==> src/rtl/pow_pipe_pkg.sv <==
// Shared mode encodings and pipeline depth for the pow_pipe block.
package pow_pipe_pkg;

  typedef enum logic [1:0] {
    MODE_ID   = 2'd0,
    MODE_SQ   = 2'd1,
    MODE_CUBE = 2'd2,
    MODE_RSVD = 2'd3
  } mode_e;

  localparam int LATENCY = 3;

endpackage

==> src/rtl/pow_pipe_abs_split.sv <==
// Combinational sign/magnitude split of a signed operand.
module abs_split
  import pow_pipe_pkg::*;
#(
  parameter int WIDTH = 4
) (
  input  logic signed [WIDTH-1:0] a,
  output logic                    sign,
  output logic        [WIDTH-1:0] mag
);

  logic [WIDTH-1:0] a_u;

  // Unsigned negation keeps -2^(WIDTH-1) as 2^(WIDTH-1) instead of wrapping.
  always_comb begin
    a_u  = a;
    sign = a[WIDTH-1];
    mag  = sign ? -a_u : a_u;
  end

endmodule

==> src/rtl/pow_pipe.sv <==
// Three-stage signed identity/square/cube pipeline with a global stall.
module pow_pipe
  import pow_pipe_pkg::*;
#(
  parameter int WIDTH = 4,
  parameter int OW    = 3 * WIDTH
) (
  input  logic                    clk,
  input  logic                    rst,
  input  logic                    in_valid,
  output logic                    in_ready,
  input  logic signed [WIDTH-1:0] a,
  input  logic        [1:0]       mode,
  output logic                    out_valid,
  input  logic                    out_ready,
  output logic signed [OW-1:0]    c,
  output logic                    err
);

  function automatic logic signed [OW-1:0] pow_result(
    input mode_e              m,
    input logic               s,
    input logic [WIDTH-1:0]   mg,
    input logic [2*WIDTH-1:0] sq
  );
    logic [OW-1:0] id_u;
    logic [OW-1:0] sq_u;
    logic [OW-1:0] cube_u;
    logic [OW-1:0] r;
    id_u   = OW'(mg);
    sq_u   = OW'(sq);
    cube_u = id_u * sq_u;
    case (m)
      MODE_ID:   r = s ? -id_u : id_u;
      MODE_SQ:   r = sq_u;
      MODE_CUBE: r = s ? -cube_u : cube_u;
      default:   r = '0;
    endcase
    return r;
  endfunction

  logic               adv;
  logic               sign_p0;
  logic [WIDTH-1:0]   mag_p0;

  logic               vld_p1_d,  vld_p1_q;
  logic               sign_p1_d, sign_p1_q;
  logic [WIDTH-1:0]   mag_p1_d,  mag_p1_q;
  mode_e              mode_p1_d, mode_p1_q;

  logic               vld_p2_d,  vld_p2_q;
  logic               sign_p2_d, sign_p2_q;
  logic [WIDTH-1:0]   mag_p2_d,  mag_p2_q;
  logic [2*WIDTH-1:0] sq_p2_d,   sq_p2_q;
  mode_e              mode_p2_d, mode_p2_q;

  logic               vld_p3_d,  vld_p3_q;
  logic signed [OW-1:0] c_p3_d,  c_p3_q;
  logic               err_p3_d,  err_p3_q;

  abs_split #(.WIDTH(WIDTH)) u_abs (
    .a    (a),
    .sign (sign_p0),
    .mag  (mag_p0)
  );

  always_comb begin
    adv       = !vld_p3_q || out_ready;
    vld_p1_d  = vld_p1_q;
    sign_p1_d = sign_p1_q;
    mag_p1_d  = mag_p1_q;
    mode_p1_d = mode_p1_q;
    vld_p2_d  = vld_p2_q;
    sign_p2_d = sign_p2_q;
    mag_p2_d  = mag_p2_q;
    sq_p2_d   = sq_p2_q;
    mode_p2_d = mode_p2_q;
    vld_p3_d  = vld_p3_q;
    c_p3_d    = c_p3_q;
    err_p3_d  = err_p3_q;
    if (adv) begin
      // p0 -> p1: sign/magnitude split
      vld_p1_d  = in_valid;
      sign_p1_d = sign_p0;
      mag_p1_d  = mag_p0;
      mode_p1_d = mode_e'(mode);
      // p1 -> p2: square of the magnitude
      vld_p2_d  = vld_p1_q;
      sign_p2_d = sign_p1_q;
      mag_p2_d  = mag_p1_q;
      sq_p2_d   = (2*WIDTH)'(mag_p1_q) * (2*WIDTH)'(mag_p1_q);
      mode_p2_d = mode_p1_q;
      // p2 -> p3: signed, mode-selected result; bubbles leave c/err at zero
      vld_p3_d  = vld_p2_q;
      c_p3_d    = vld_p2_q ? pow_result(mode_p2_q, sign_p2_q, mag_p2_q, sq_p2_q) : '0;
      err_p3_d  = vld_p2_q && (mode_p2_q == MODE_RSVD);
    end
  end

  always_ff @(posedge clk or posedge rst) begin
    if (rst) begin
      vld_p1_q <= 1'b0;
      vld_p2_q <= 1'b0;
      vld_p3_q <= 1'b0;
      c_p3_q   <= '0;
      err_p3_q <= 1'b0;
    end else begin
      vld_p1_q <= vld_p1_d;
      vld_p2_q <= vld_p2_d;
      vld_p3_q <= vld_p3_d;
      c_p3_q   <= c_p3_d;
      err_p3_q <= err_p3_d;
    end
  end

  always_ff @(posedge clk) begin
    sign_p1_q <= sign_p1_d;
    mag_p1_q  <= mag_p1_d;
    mode_p1_q <= mode_p1_d;
    sign_p2_q <= sign_p2_d;
    mag_p2_q  <= mag_p2_d;
    sq_p2_q   <= sq_p2_d;
    mode_p2_q <= mode_p2_d;
  end

  assign in_ready  = adv;
  assign out_valid = vld_p3_q;
  assign c         = c_p3_q;
  assign err       = err_p3_q;

endmodule

==> config.mk <==
export PLATFORM = ihp-sg13g2
export DESIGN_NAME = pow_pipe
export DESIGN_NICKNAME = d
export VERILOG_FILES = /design/src/rtl/pow_pipe_pkg.sv /design/src/rtl/pow_pipe_abs_split.sv /design/src/rtl/pow_pipe.sv
export SDC_FILE = /design/constraint.sdc
export NUM_CORES = 1
export LEC_CHECK = 0
export BUFFER_PORTS_ARGS = -buffer_cell sg13g2_buf_2
export CAP_MARGIN = 10
export CORE_UTILIZATION = 62
export CTS_CLUSTER_DIAMETER = 100
export DETAILED_ROUTE_END_ITERATION = 8
export GPL_TIMING_DRIVEN = 0
export PLACE_DENSITY_LB_ADDON = 0.05
export SETUP_SLACK_MARGIN = 0.02
export SLEW_MARGIN = 20
export SYNTH_ARGS = -nofsm -noshare
export SYNTH_HDL_FRONTEND = slang
export SYNTH_SLANG_ARGS = --single-unit
==> constraint.sdc <==
create_clock -name clk -period 2.6 [get_ports clk]
set_input_delay 0.52 -clock clk [delete_from_list [all_inputs] [get_ports clk]]
set_output_delay 0.52 -clock clk [all_outputs]
set_load 0.01 [all_outputs]
# Word-level counts from Yosys, hierarchy flattened
# Index checks and enable logic that the tools add are counted.
[classes]
addsub = 3
n_mul = 2
div_mod_pow = 0
order_cmp = 0
n_eq_ne = 3
n_shift = 0
muxes = 5
bitwise = 0
n_reduce_logical = 4
[op_table]
columns = ["op", "n"]
rows = [
  ["12-bit two-way mux", 3],
  ["12-bit one-hot mux with 3 select lines", 1],
  ["4-bit by 8-bit multiplier with 12-bit output", 1],
  ["12-bit negation", 1],
  ["4-bit negation with 12-bit output", 1],
  ["4-bit by 4-bit multiplier with 8-bit output", 1],
  ["2-bit equality test (second input constant)", 2],
  ["4-bit negation", 1],
  ["3-bit two-way mux", 1],
  ["2-bit by 1-bit equality test with 1-bit output (second input constant)", 1],
  ["2-bit zero test", 1],
  ["1-bit logical AND", 1],
  ["1-bit zero test", 1],
  ["1-bit logical OR", 1],
]
[totals]
ff_bits = 38
latchBits = 0
ramBits = 0
romBits = 0
inputBits = 10
out_inout_bits = 15
word_cells = 30
memories = 0

# Logic depth before layout (Yosys ltp)
# Gate-level depths: netlist (run 1).
[depth]
ltp_word = 5
depth_mapped = 14
depth_no_buf = 12

# By module
# From an unflattened synthesis (run 1), not the netlist that was laid out.
[hier_totals]
hier_cells = 408
hier_area_um2 = 5651.3
[by_module_without_submodules]
columns = ["module", "instances", "cells_each", "area_per_inst_um2", "seq_area_each_um2"]
rows = [
  ["pow_pipe", 1, 400, 5575.1, 1763.6],
  ["abs_split", 1, 8, 76.2, 0.0],
]

# Worst setup path before layout (run 1)
# Ideal clock, no wire load.
[synth_path]
path_type = "flip-flop to flip-flop"
startpoint = "register mag_p2_q[3]"
endpoint = "register c_p3_q[9], in the netlist c[9]"
setup_time_ns = 0.124
arrival_time_ns = 1.796
required_time_ns = 2.476
path_slack_ns = 0.680
stages_incl_launch_ff = 14
path_cell_list = "dfrbpq_1 -> buf_16 -> a21o_2 -> o21ai_1 -> a221oi_1 -> xnor2_1 -> nand4_1 -> nand3_1 -> nand3_1 -> and2_2 -> a221oi_1 -> xnor2_1 -> xnor2_1 -> o21ai_1"
[synth_via]
elab_chain_len = 5
elab_cells_between_ends = 7
cone_classes = "2 x add/sub; 1 x mul; 4 x mux"
[synth_lines]
columns = ["item", "line", "text"]
rows = [
  ["start: declaration", "pow_pipe.sv:53", "logic [WIDTH-1:0] mag_p2_d, mag_p2_q;"],
  ["start signal: assignment", "pow_pipe.sv:121", "mag_p2_q <= mag_p2_d;"],
  ["4-bit by 8-bit multiplier with 12-bit output", "pow_pipe.sv:32", "cube_u = id_u * sq_u;"],
  ["12-bit negation", "pow_pipe.sv:36", "MODE_CUBE: r = s ? -cube_u : cube_u;"],
  ["12-bit two-way mux", "pow_pipe.sv:36", ""],
  ["12-bit one-hot mux with 3 select lines *", "pow_pipe.sv:33", "case (m)"],
  ["12-bit two-way mux *", "pow_pipe.sv:95", "c_p3_d = vld_p2_q ? pow_result(mode_p2_q, sign_p2_q, mag_p2_q, sq_p2_q) : '0;"],
  ["end signal: assignment", "pow_pipe.sv:111", "c_p3_q <= c_p3_d;"],
  ["end: declaration", "pow_pipe.sv:58", "logic signed [OW-1:0] c_p3_d, c_p3_q;"],
]
# Every way passes the cells marked *; elsewhere a longest branch is shown, timed or not.
# A chain may end at the register's enable or synchronous reset.

# Worst setup path after layout (run 1)
[layout_path]
startpoint = "register sq_p2_q[2]"
endpoint = "register c_p3_q[9], in the netlist c[9]"
[layout_via]
elab_chain_len = 5
[layout_lines]
columns = ["item", "line", "text"]
rows = [
  ["start: declaration", "pow_pipe.sv:54", "logic [2*WIDTH-1:0] sq_p2_d, sq_p2_q;"],
  ["start signal: assignment", "pow_pipe.sv:122", "sq_p2_q <= sq_p2_d;"],
  ["4-bit by 8-bit multiplier with 12-bit output *", "pow_pipe.sv:32", ""],
  ["12-bit negation", "pow_pipe.sv:36", ""],
  ["12-bit two-way mux *", "pow_pipe.sv:36", ""],
  ["12-bit one-hot mux with 3 select lines *", "pow_pipe.sv:33", ""],
  ["12-bit two-way mux *", "pow_pipe.sv:95", ""],
]
# Marks and branches as above.

==> flow_metrics.py, run 1 <==
metrics = {
    "power": {
        "p_per_area_nw_per_um2": 393,
        "power.total_mw": 2.42,
        "leakage_nw": 178,
        "ir_drop_uv": 3770,
    },
    "synth": {
        "yosysSeqAreaShare": 0.324,
        "synth_cells": 392,
        "yosys_register_bits": 36,
        "avgSynthCellArea_um2": 13.9,
        "ys_warn_count": 1,
        "synth.distinct_cells": 34,
        "netlist_area_um2": 5440,
        "synthTopCellsByArea": "dfrbpq_1, o21ai_1, xnor2_1, nand2_1, xor2_1",
        "synth_top_area_frac": 0.324,
        "synth_area_leader_cell": "dfrbpq_1",
    },
    "drt": {
        "dr.pass1.iters": 4,
        "routedWlPerCell_um": 23.8,
        "dr.first_iter.drc_count": 263,
        "ant_nets": 0,
        "metal4WireLength_um": 680,
        "wirelength_metal2_mm": 5.99,
        "drc_errors": 0,
        "vias": 2974,
        "vias_per_cell": 6.25,
        "dr_wl_metal3_mm": 4.65,
        "drt-total-wl_mm": 11.3,
    },
    "setup_path": {
        "cp-end-kind": "register",
        "path_max_fanout": 8,
        "critPathMostFrequentCell": "xnor2_1",
        "cp-start-kind": "register",
        "cp_cell_sequence": "buf_8 -> buf_1 -> buf_8 -> buf_1 -> o21ai_1 -> a221oi_1 -> xnor2_1 -> nand4_1 -> nand3_1 -> nand3_1 -> and2_2 -> a221oi_1 -> xnor2_1 -> xnor2_1 -> o21ai_1",
        "slowest_delay_ps": 230,
        "worst_ep_arrival_time_ps": 2480,
        "cp_data_required_time_ps": 2690,
        "critPathSlowestCell": "a221oi_1",
        "worstSetupPathType": "reg2reg",
    },
    "cts": {
        "hold_buffers": 0,
        "cts-htree-levels": 3,
        "clock_latency_ps": 220,
        "root_buffer": "buf_4",
        "cts.path.max_buffers": 2,
        "cts_tree": "done",
        "cts_sinks": 36,
        "clk_pin_slew_ps": 40,
        "cts_buffers": 9,
    },
    "sta": {
        "fin_ws_ps": 208,
        "maxSlewViolCount": 0,
        "worst_pin_slew_ps": 301,
        "fin_worst_skew_ps": 7.84,
        "setup_viol": 0,
        "period_needed_ps": 2390,
        "tns_ps": 0,
        "fmax_ghz": 0.418,
        "relSlewSlack": 0.880,
        "drv_fanout": 0,
        "finalHoldViolCount": 0,
        "fin_crit_sh": 0.920,
        "rsz0062_at_grt": "no",
    },
    "placement": {
        "hpwl_mm": 8.93,
        "pre_cts_ws_ps": 73.9,
        "place_congestion": 0.488,
        "dp_cells": 461,
        "placed_cell_area_um2": 5980,
        "port_buffers": 24,
    },
    "floorplan": {
        "pin_count": 25,
        "dieWidth_um": 129,
        "die_area_um2": 16500,
        "core_area_um2": 8450,
        "num_rows": 24,
        "nWellTaps": 0,
        "start_util": 0.643,
        "die_h_um": 129,
    },
    "outcome": {
        "run_status": "completed",
    },
    "global_route": {
        "grt_util_all_layers": 0.0977,
        "grt_max_degree": 9,
        "grt_pass1_vias": 2808,
        "antenna_found_initial": 0,
        "globalRouteOverflowTotal": 0,
        "grt_pass1_wl_mm": 17.8,
    },
    "final_layout": {
        "n_antenna_cell": 0,
        "stdcell_area_um2": 6150,
        "areaGrowthSynthToFinish_pct": 13.1,
        "layout.nets": 484,
        "final_cells": 476,
        "drive_gt1_frac": 0.107,
    },
    "flow_run": {
        "drv_cap": 0,
    },
    "min_path": {
        "hold_class": "reg2reg",
    },
}
metrics by stage:
| stage | hold slack [ps] | util |
|---|---|---|
| 2_1_floorplan | 262 | - |
| 4_1_cts | 289 | 0.726 |
| 3_3_place_gp | 271 | 0.686 |
| 6_report | 288 | 0.728 |
| 5_1_grt | 316 | 0.728 |
| 3_5_place_dp | 276 | 0.708 |
layer usage:
layer	GRT usage	vias to the layer above	part of all wire
Metal5	0	-	0
Metal2	0.270	1346	0.53
Metal1	-	1512	-
Metal4	0.00202	0	0.060
Metal3	0.135	116	0.41
cells by family after synthesis:
kind of cell	Yosys count	synth area share
AOI/OAI and AO/OA	102	0.187
xor gates and xnor gates	46	0.123
buffers and inverters	49	0.0921
DFF	36	0.324
muxes	13	0.0434
other	1	0.00134
and+or+nand+nor	145	0.229
state kept, by name, summed over array words and instances (netlist names):
| register | cells |
|---|---|
| out_valid | 1 |
| sign_p2_q | 1 |
| mode_p2_q | 2 |
| sign_p1_q | 1 |
| sq_p2_q | 6 |
| vld_p1_q | 1 |
| mode_p1_q | 2 |
| err | 1 |
| c | 12 |
| vld_p2_q | 1 |
| mag_p2_q | 4 |
| mag_p1_q | 4 |
path summary, 6_finish.rpt:
path / startpoint / endpoint / slack, ps / cells past startpoint
max: sq_p2_q[2] / c[9] / 210 / 15
min: mode_p1_q[1] / mode_p2_q[1] / 290 / 2
max reg2reg: sq_p2_q[2] / c[9] / 210 / 15
min reg2reg: mode_p1_q[1] / mode_p2_q[1] / 290 / 2
max in group asynchronous: rst / vld_p1_q / 1500 / 4
min in group asynchronous: rst / c[1] / 520 / 2
cells in the final DEF, fill, tap and decap left out:
cell | netlist | routed
nor4_1 | 1 | 1
nor3_2 | 1 | 1
buf_2 | 3 | 27
a21o_2 | 1 | 1
nand2_1 | 52 | 52
nand2b_1 | 10 | 10
nand2_2 | 2 | 2
xor2_1 | 17 | 17
a22oi_1 | 16 | 16
buf_16 | 1 | 1
xnor2_1 | 29 | 29
nor3_1 | 10 | 10
buf_4 | 0 | 9
or3_1 | 1 | 1
inv_1 | 16 | 20
mux2_1 | 13 | 13
nor2_1 | 23 | 23
nor2b_1 | 3 | 3
and2_2 | 1 | 1
or2_1 | 4 | 4
nand4_1 | 8 | 8
nand3_1 | 14 | 14
a21o_1 | 7 | 7
o21ai_1 | 51 | 51
and2_1 | 7 | 7
a21oi_1 | 21 | 21
a21oi_2 | 1 | 1
and3_1 | 1 | 1
a221oi_1 | 5 | 5
dfrbpq_1 | 36 | 36
nand3b_1 | 6 | 6
tiehi | 1 | 20
buf_8 | 8 | 8
buf_1 | 21 | 49
and4_1 | 1 | 1
what timing repair did:
| item | in CTS | in global routing |
|---|---|---|
| endpoints found under the hold margin | 0 | 0 |
| setup buffers | 0 | 2 |
| endpoints found under the setup margin | 0 | 4 |
| resized for setup | 0 | 0 |
area by class of cell:
type / instances / area, um2
multi-input cells: 306 / 3160
fillers: 414 / 2300
flip-flops and latches: 36 / 1760
repair buffers: 52 / 421
plain buffers: 33 / 414
tie cells: 20 / 145
clock buffers: 9 / 131
inverters: 16 / 87.1
clock inverters: 4 / 21.8
Yosys cell counts:
cell type  instances
nand2b_1          10
xnor2_1           29
dfrbpq_1          36
buf_1             21
nor4_1             1
a221oi_1           5
nor3_2             1
a21o_2             1
tiehi              1
or2_1              4
and3_1             1
nor2_1            23
nand3_1           14
a21o_1             7
xor2_1            17
a21oi_1           21
nand4_1            8
or3_1              1
nand3b_1           6
nor3_1            10
and2_2             1
nor2b_1            3
a22oi_1           16
o21ai_1           51
buf_2              3
and4_1             1
nand2_1           52
inv_1             16
mux2_1            13
nand2_2            2
a21oi_2            1
and2_1             7
buf_8              8
buf_16             1
critical path: cells and delay by family (launching register included):
kind                   cells  cell delay (ps)
AO/OA/AOI/OAI              4              620
buffers and inverters      4              540
XOR/XNOR                   3              390
AND/OR/NAND/NOR            4              530
flip-flops                 1              190
power by group:
part	total, mW	switching (mW)	internal (mW)
clock	0.261	0.130	0.131
sequential	1.00	0.0577	0.944
combinational	1.15	0.654	0.499
Power figures use the tool's default switching activity.
==> run 2, diff against run 1 <==
Settings changed: SYNTH_HIERARCHICAL from default to 1.
Clock period 2.6 ns to 2.21 ns, I/O delays scaled along.
==> flow_metrics.py, run 2 <==
metrics = {
    "global_route": {
        "globalRouteOverflowTotal": 0,
        "grt_util_all_layers": 0.0989,
        "antenna_found_initial": 0,
        "grt_pass1_vias": 3214,
        "grt_pass1_wl_mm": 19.5,
        "grt_max_degree": 9,
    },
    "synth": {
        "synth-simple-area-share": 0.270,
        "synth_top_area_frac": 0.312,
        "netlist_area_um2": 5650,
        "synth.distinct_cells": 33,
        "avgSynthCellArea_um2": 13.9,
        "netlist_top_cells_count": "nand2_1, o21ai_1, dfrbpq_1",
        "synth-compound-area-share": 0.181,
        "synth_cells": 408,
        "synth_area_leader_cell": "dfrbpq_1",
        "synthMuxAreaShare": 0.0482,
        "yosys_register_bits": 36,
        "synth_xor_area_frac": 0.0796,
        "synthTopCellsByArea": "dfrbpq_1, nand2_1, o21ai_1, xnor2_1, mux2_1",
        "synth_comb_area_leader": "simple AND/OR/NAND/NOR gates",
        "yosysMostFrequentCell": "nand2_1",
        "yosysSeqAreaShare": 0.312,
        "ys_warn_count": 4,
        "synth_flop_cell": "dfrbpq_1",
    },
    "setup_path": {
        "r2r-start": "mag_p2_q[2]",
        "cp-end-kind": "register",
        "cp_data_required_time_ps": 2320,
        "cp-start-kind": "register",
        "worst_ep_arrival_time_ps": 2630,
        "critPathLaunch": "mag_p2_q[2]",
        "reg2reg_slack_ps": -310,
        "worstSetupPathType": "reg2reg",
        "path_max_fanout": 8,
    },
    "floorplan": {
        "num_rows": 24,
        "core_area_um2": 8620,
        "die_h_um": 130,
        "nWellTaps": 0,
        "die_area_um2": 17000,
        "dieWidth_um": 130,
        "pin_count": 25,
        "start_util": 0.656,
    },
    "drt": {
        "wirelength_metal2_mm": 6.61,
        "dr_wl_metal3_mm": 5.43,
        "metal4WireLength_mm": 1.48,
        "dr.first_iter.drc_count": 488,
        "vias_per_cell": 6.52,
        "routedWlPerCell_um": 24.7,
        "drc_errors": 0,
        "ant_nets": 0,
        "vias": 3577,
        "dr.pass1.iters": 4,
        "drt-total-wl_mm": 13.5,
    },
    "outcome": {
        "failed_checks": "setup timing",
        "run_status": "complete, but fails checks",
    },
    "cts": {
        "cts-htree-levels": 3,
        "cts_sinks": 36,
        "cts.path.max_buffers": 2,
        "root_buffer": "buf_4",
        "cts_buffers": 9,
        "cts_tree": "done",
        "clock_latency_ps": 220,
        "clk_pin_slew_ps": 40,
        "hold_buffers": 0,
    },
    "final_layout": {
        "layout.nets": 557,
        "areaGrowthSynthToFinish_pct": 28.4,
        "largest_reg_flops": 12,
        "mostFrequentLayoutCells": "buf_1, nand2_1, o21ai_1",
        "n_antenna_cell": 0,
        "utilization": 0.842,
        "final_cells": 549,
        "layout_commonest_cell": "buf_1",
        "drive_gt1_frac": 0.204,
        "stdcell_area_um2": 7260,
    },
    "sta": {
        "fin_ws_ps": -311,
        "rsz0062_at_grt": "yes",
        "fin_crit_sh": 1.14,
        "tns_ps": -1060,
        "maxSlewViolCount": 0,
        "period_needed_ps": 2520,
        "relSlewSlack": 0.895,
        "worst_pin_slew_ps": 263,
        "fmax_ghz": 0.397,
        "drv_fanout": 0,
        "finalHoldViolCount": 0,
        "fin_hold_ws_ps": 295,
        "fin_worst_skew_ps": 3.59,
        "setup_viol": 5,
    },
    "min_path": {
        "hp-start": "mode_p1_q[1]",
        "hold_class": "reg2reg",
    },
    "placement": {
        "hpwl_mm": 8.75,
        "placed_cell_area_um2": 6190,
        "pre_cts_ws_ps": -624,
        "dp_cells": 476,
        "place_congestion": 0.485,
        "port_buffers": 24,
    },
    "power": {
        "ir_drop_uv": 6660,
        "leakage_nw": 147,
        "power.total_mw": 3.39,
        "p_per_area_nw_per_um2": 467,
    },
    "flow_run": {
        "drv_cap": 0,
    },
}
==> run 2: kinds of logic after synthesis <==
kind of cell              count (synthesis)
DFF                                      36
AOI/OAI and AO/OA                        99
other                                     1
buffers and inverters                    55
xor gates and xnor gates                 31
and+or+nand+nor                         171
muxes                                    15
==> run 2: what timing repair did <==
item | in CTS | in global routing
endpoints found under the hold margin | 0 | 0
setup buffers | 42 | 22
pin swaps | 31 | 41
gates resized for setup | 43 | 28
setup endpoints to repair | 6 | 6
==> run 2: final timing paths <==
check,endpoint,depth (start not counted)
min in group asynchronous,c[9],2
max in group asynchronous,c[7],4
setup / recovery,c[10],18
hold reg to reg,mode_p2_q[1],2
hold / removal,mode_p2_q[1],2
setup reg to reg,c[10],18
==> run 2: where the power goes <==
part	internal [mW]	switching (mW)	total [mW]
registers	1.13	0.0777	1.20
logic	0.927	0.950	1.88
clock network	0.154	0.150	0.305
==> run 2: metal layers <==
layer	part of all wire	vias up	GRT usage
Metal3	0.40	278	0.135
Metal1	-	1691	-
Metal2	0.49	1606	0.273
Metal4	0.11	2	0.00576
Metal5	0.00074	-	0
==> run 2: critical path: stages (launching register included) <==
cell and delay (ps):
dfrbpq_2 210, buf_8 80, buf_8 70, nand4_1 170, buf_1 120, buf_1 70
nor2_2 50, a221oi_1 50, xnor2_1 240, nor2_1 120, nor4_2 180, buf_1 130
nor3_2 40, xnor2_1 130, or4_1 210, or2_1 120, a221oi_1 160, a21oi_1 110
a21o_1 120
==> run 2: area by class of cell <==
class / count / area [um2]
multi-input cells: 316 / 3380
flip-flops and latches: 36 / 1780
fillers: 330 / 1370
repair buffers: 109 / 1120
plain buffers: 38 / 579
tie cells: 20 / 145
clock buffers: 9 / 131
inverters: 17 / 99.8
clock inverters: 4 / 21.8
==> run 3, diff against run 2 <==
Settings changed: CORE_MARGIN from default to 20, CORE_UTILIZATION 62 to 60.
==> flow_metrics.py, run 3 (synthesis gave the netlist of run 2 again) <==
metrics = {
    "cts": {
        "clk_pin_slew_ps": 40,
        "cts_tree": "done",
        "cts_buffers": 9,
        "cts.path.max_buffers": 2,
        "cts-htree-levels": 3,
        "cts_sinks": 36,
        "clock_latency_ps": 220,
        "root_buffer": "buf_4",
    },
    "setup_path": {
        "path_max_fanout": 8,
        "worst_ep_arrival_time_ps": 2530,
        "cp_data_required_time_ps": 2310,
        "slowest_delay_ps": 210,
        "reg2reg_slack_ps": -220,
        "reg2reg_depth": 18,
        "cp-end-kind": "register",
        "cp_cell_sequence": "buf_8 -> buf_16 -> buf_1 -> nand4_1 -> nand3_1 -> a22oi_1 -> xnor2_1 -> nand3_1 -> buf_2 -> and2_1 -> buf_1 -> nand2_2 -> nand4_1 -> xnor2_1 -> or2_1 -> a221oi_1 -> a21oi_1 -> a21o_1",
        "cp-start-kind": "register",
        "r2r-start": "mag_p2_q[2]",
        "worstSetupPathType": "reg2reg",
        "critPathSlowestCell": "dfrbpq_2",
        "timing.rr.end": "c[10]",
    },
    "final_layout": {
        "largest_reg_flops": 12,
        "n_antenna_cell": 0,
        "layout.nets": 558,
        "n_fill_cell": 332,
        "utilization": 0.834,
        "final_cells": 550,
        "layout_commonest_cell": "buf_1",
        "drive_gt1_frac": 0.213,
        "mostFrequentLayoutCells": "buf_1, nand2_1, o21ai_1",
        "areaGrowthSynthToFinish_pct": 29.1,
        "seqCellArea_um2": 1780,
        "multi_input_area_um2": 3400,
    },
    "sta": {
        "finalHoldViolCount": 0,
        "relSlewSlack": 0.897,
        "rsz0062_at_grt": "yes",
        "fin_ws_ps": -218,
        "drv_fanout": 0,
        "fin_crit_sh": 1.10,
        "fmax_ghz": 0.412,
        "fin_hold_ws_ps": 286,
        "setup_viol": 4,
        "worst_pin_slew_ps": 259,
        "fin_worst_skew_ps": 2.62,
        "period_needed_ps": 2430,
        "maxSlewViolCount": 0,
    },
    "floorplan": {
        "core_area_um2": 8750,
        "num_rows": 24,
        "die_area_um2": 18800,
        "start_util": 0.646,
        "nWellTaps": 0,
        "dieWidth_um": 137,
        "die_h_um": 137,
        "pin_count": 25,
    },
    "drt": {
        "wirelength_metal2_mm": 6.55,
        "topRoutingLayerUsed": "Metal4",
        "drc_errors": 0,
        "routedWlPerCell_um": 23.6,
        "drt-total-wl_mm": 13.0,
        "dr.pass1.iters": 5,
        "vias_per_cell": 6.30,
        "vias": 3463,
        "ant_nets": 0,
        "dr_wl_metal3_mm": 5.34,
        "metal4WireLength_mm": 1.12,
        "dr.first_iter.drc_count": 324,
    },
    "placement": {
        "port_buffers": 24,
        "hpwl_mm": 8.91,
        "dp_cells": 476,
        "place_congestion": 0.510,
    },
    "global_route": {
        "grt_pass1_vias": 3184,
        "grt_max_degree": 9,
        "antenna_found_initial": 0,
        "grt_pass1_wl_mm": 19.9,
        "globalRouteOverflowTotal": 0,
        "grt_util_all_layers": 0.0897,
    },
    "power": {
        "ir_drop_uv": 6320,
        "p_per_area_nw_per_um2": 472,
        "leakage_nw": 156,
        "power.total_mw": 3.45,
    },
    "flow_run": {
        "drv_cap": 0,
    },
    "min_path": {
        "hp-start": "mode_p1_q[1]",
        "min_path_cells": 2,
        "min_to": "mode_p2_q[1]",
        "hold_class": "reg2reg",
    },
    "outcome": {
        "run_status": "complete, but fails checks",
        "failed_checks": "setup timing",
    },
}
run 3: changes by cell type in the layout (fill, tap and decap cells not counted), moves of 2 or more:
cell and change:
nand2_1 -2, buf_4 -3, buf_8 -3, buf_16 +2, buf_2 +6, nand2_2 +2
run 3: critical path: cells and delay by family, from the launching register on:
family / cells / cell delay [ps]
simple gates: 7 / 840
compound gates: 4 / 500
buf+inv: 5 / 430
xor+xnor: 2 / 330
flops: 1 / 210
run 3: through the flow:
stage	setup WS [ps]	TNS, ps	instance area [um2]
4_1_cts	-101	-234	7050
3_5_place_dp	-669	-2450	6190
3_3_place_gp	-176	-271	6010
6_report	-218	-568	7300
2_1_floorplan	142	0	5790
5_1_grt	-304	-1040	7300
run 3: cell type report:
type	count	area share
timing repair buffer	111	0.155
clock buffer	9	0.0179
multi-input combinational	316	0.465
clock inverter	4	0.00298
sequential	36	0.243
tie	20	0.0199
buffer	37	0.0811
inverter	17	0.0142
run 3: power breakdown:
group | internal (mW) | switching [mW]
clock | 0.154 | 0.143
sequential | 1.13 | 0.0722
combinational | 0.979 | 0.970
run 3: worst max path at each step:
stage	start	endpoint	slack, ps	cells after the start
floorplan	sq_p2_q[3]	c[10]	140	15
global placement	mag_p2_q[1]	c[10]	-180	15
detailed placement	mag_p2_q[1]	c[10]	-670	18
CTS	mag_p2_q[2]	c[10]	-100	16
global route	sq_p2_q[3]	c[10]	-300	18
finish	mag_p2_q[2]	c[10]	-220	18
run 3: metal layers:
layer	GRT usage	vias to the layer above
Metal1	-	1697
Metal2	0.244	1561
Metal3	0.130	205
Metal4	0	0
Metal5	0	-
run 3: repair_timing:
action	in CTS	in global routing
pin swaps	43	42
setup buffers	50	16
endpoints found under the setup margin	6	6
resized for setup	57	20
hold buffers	0	0
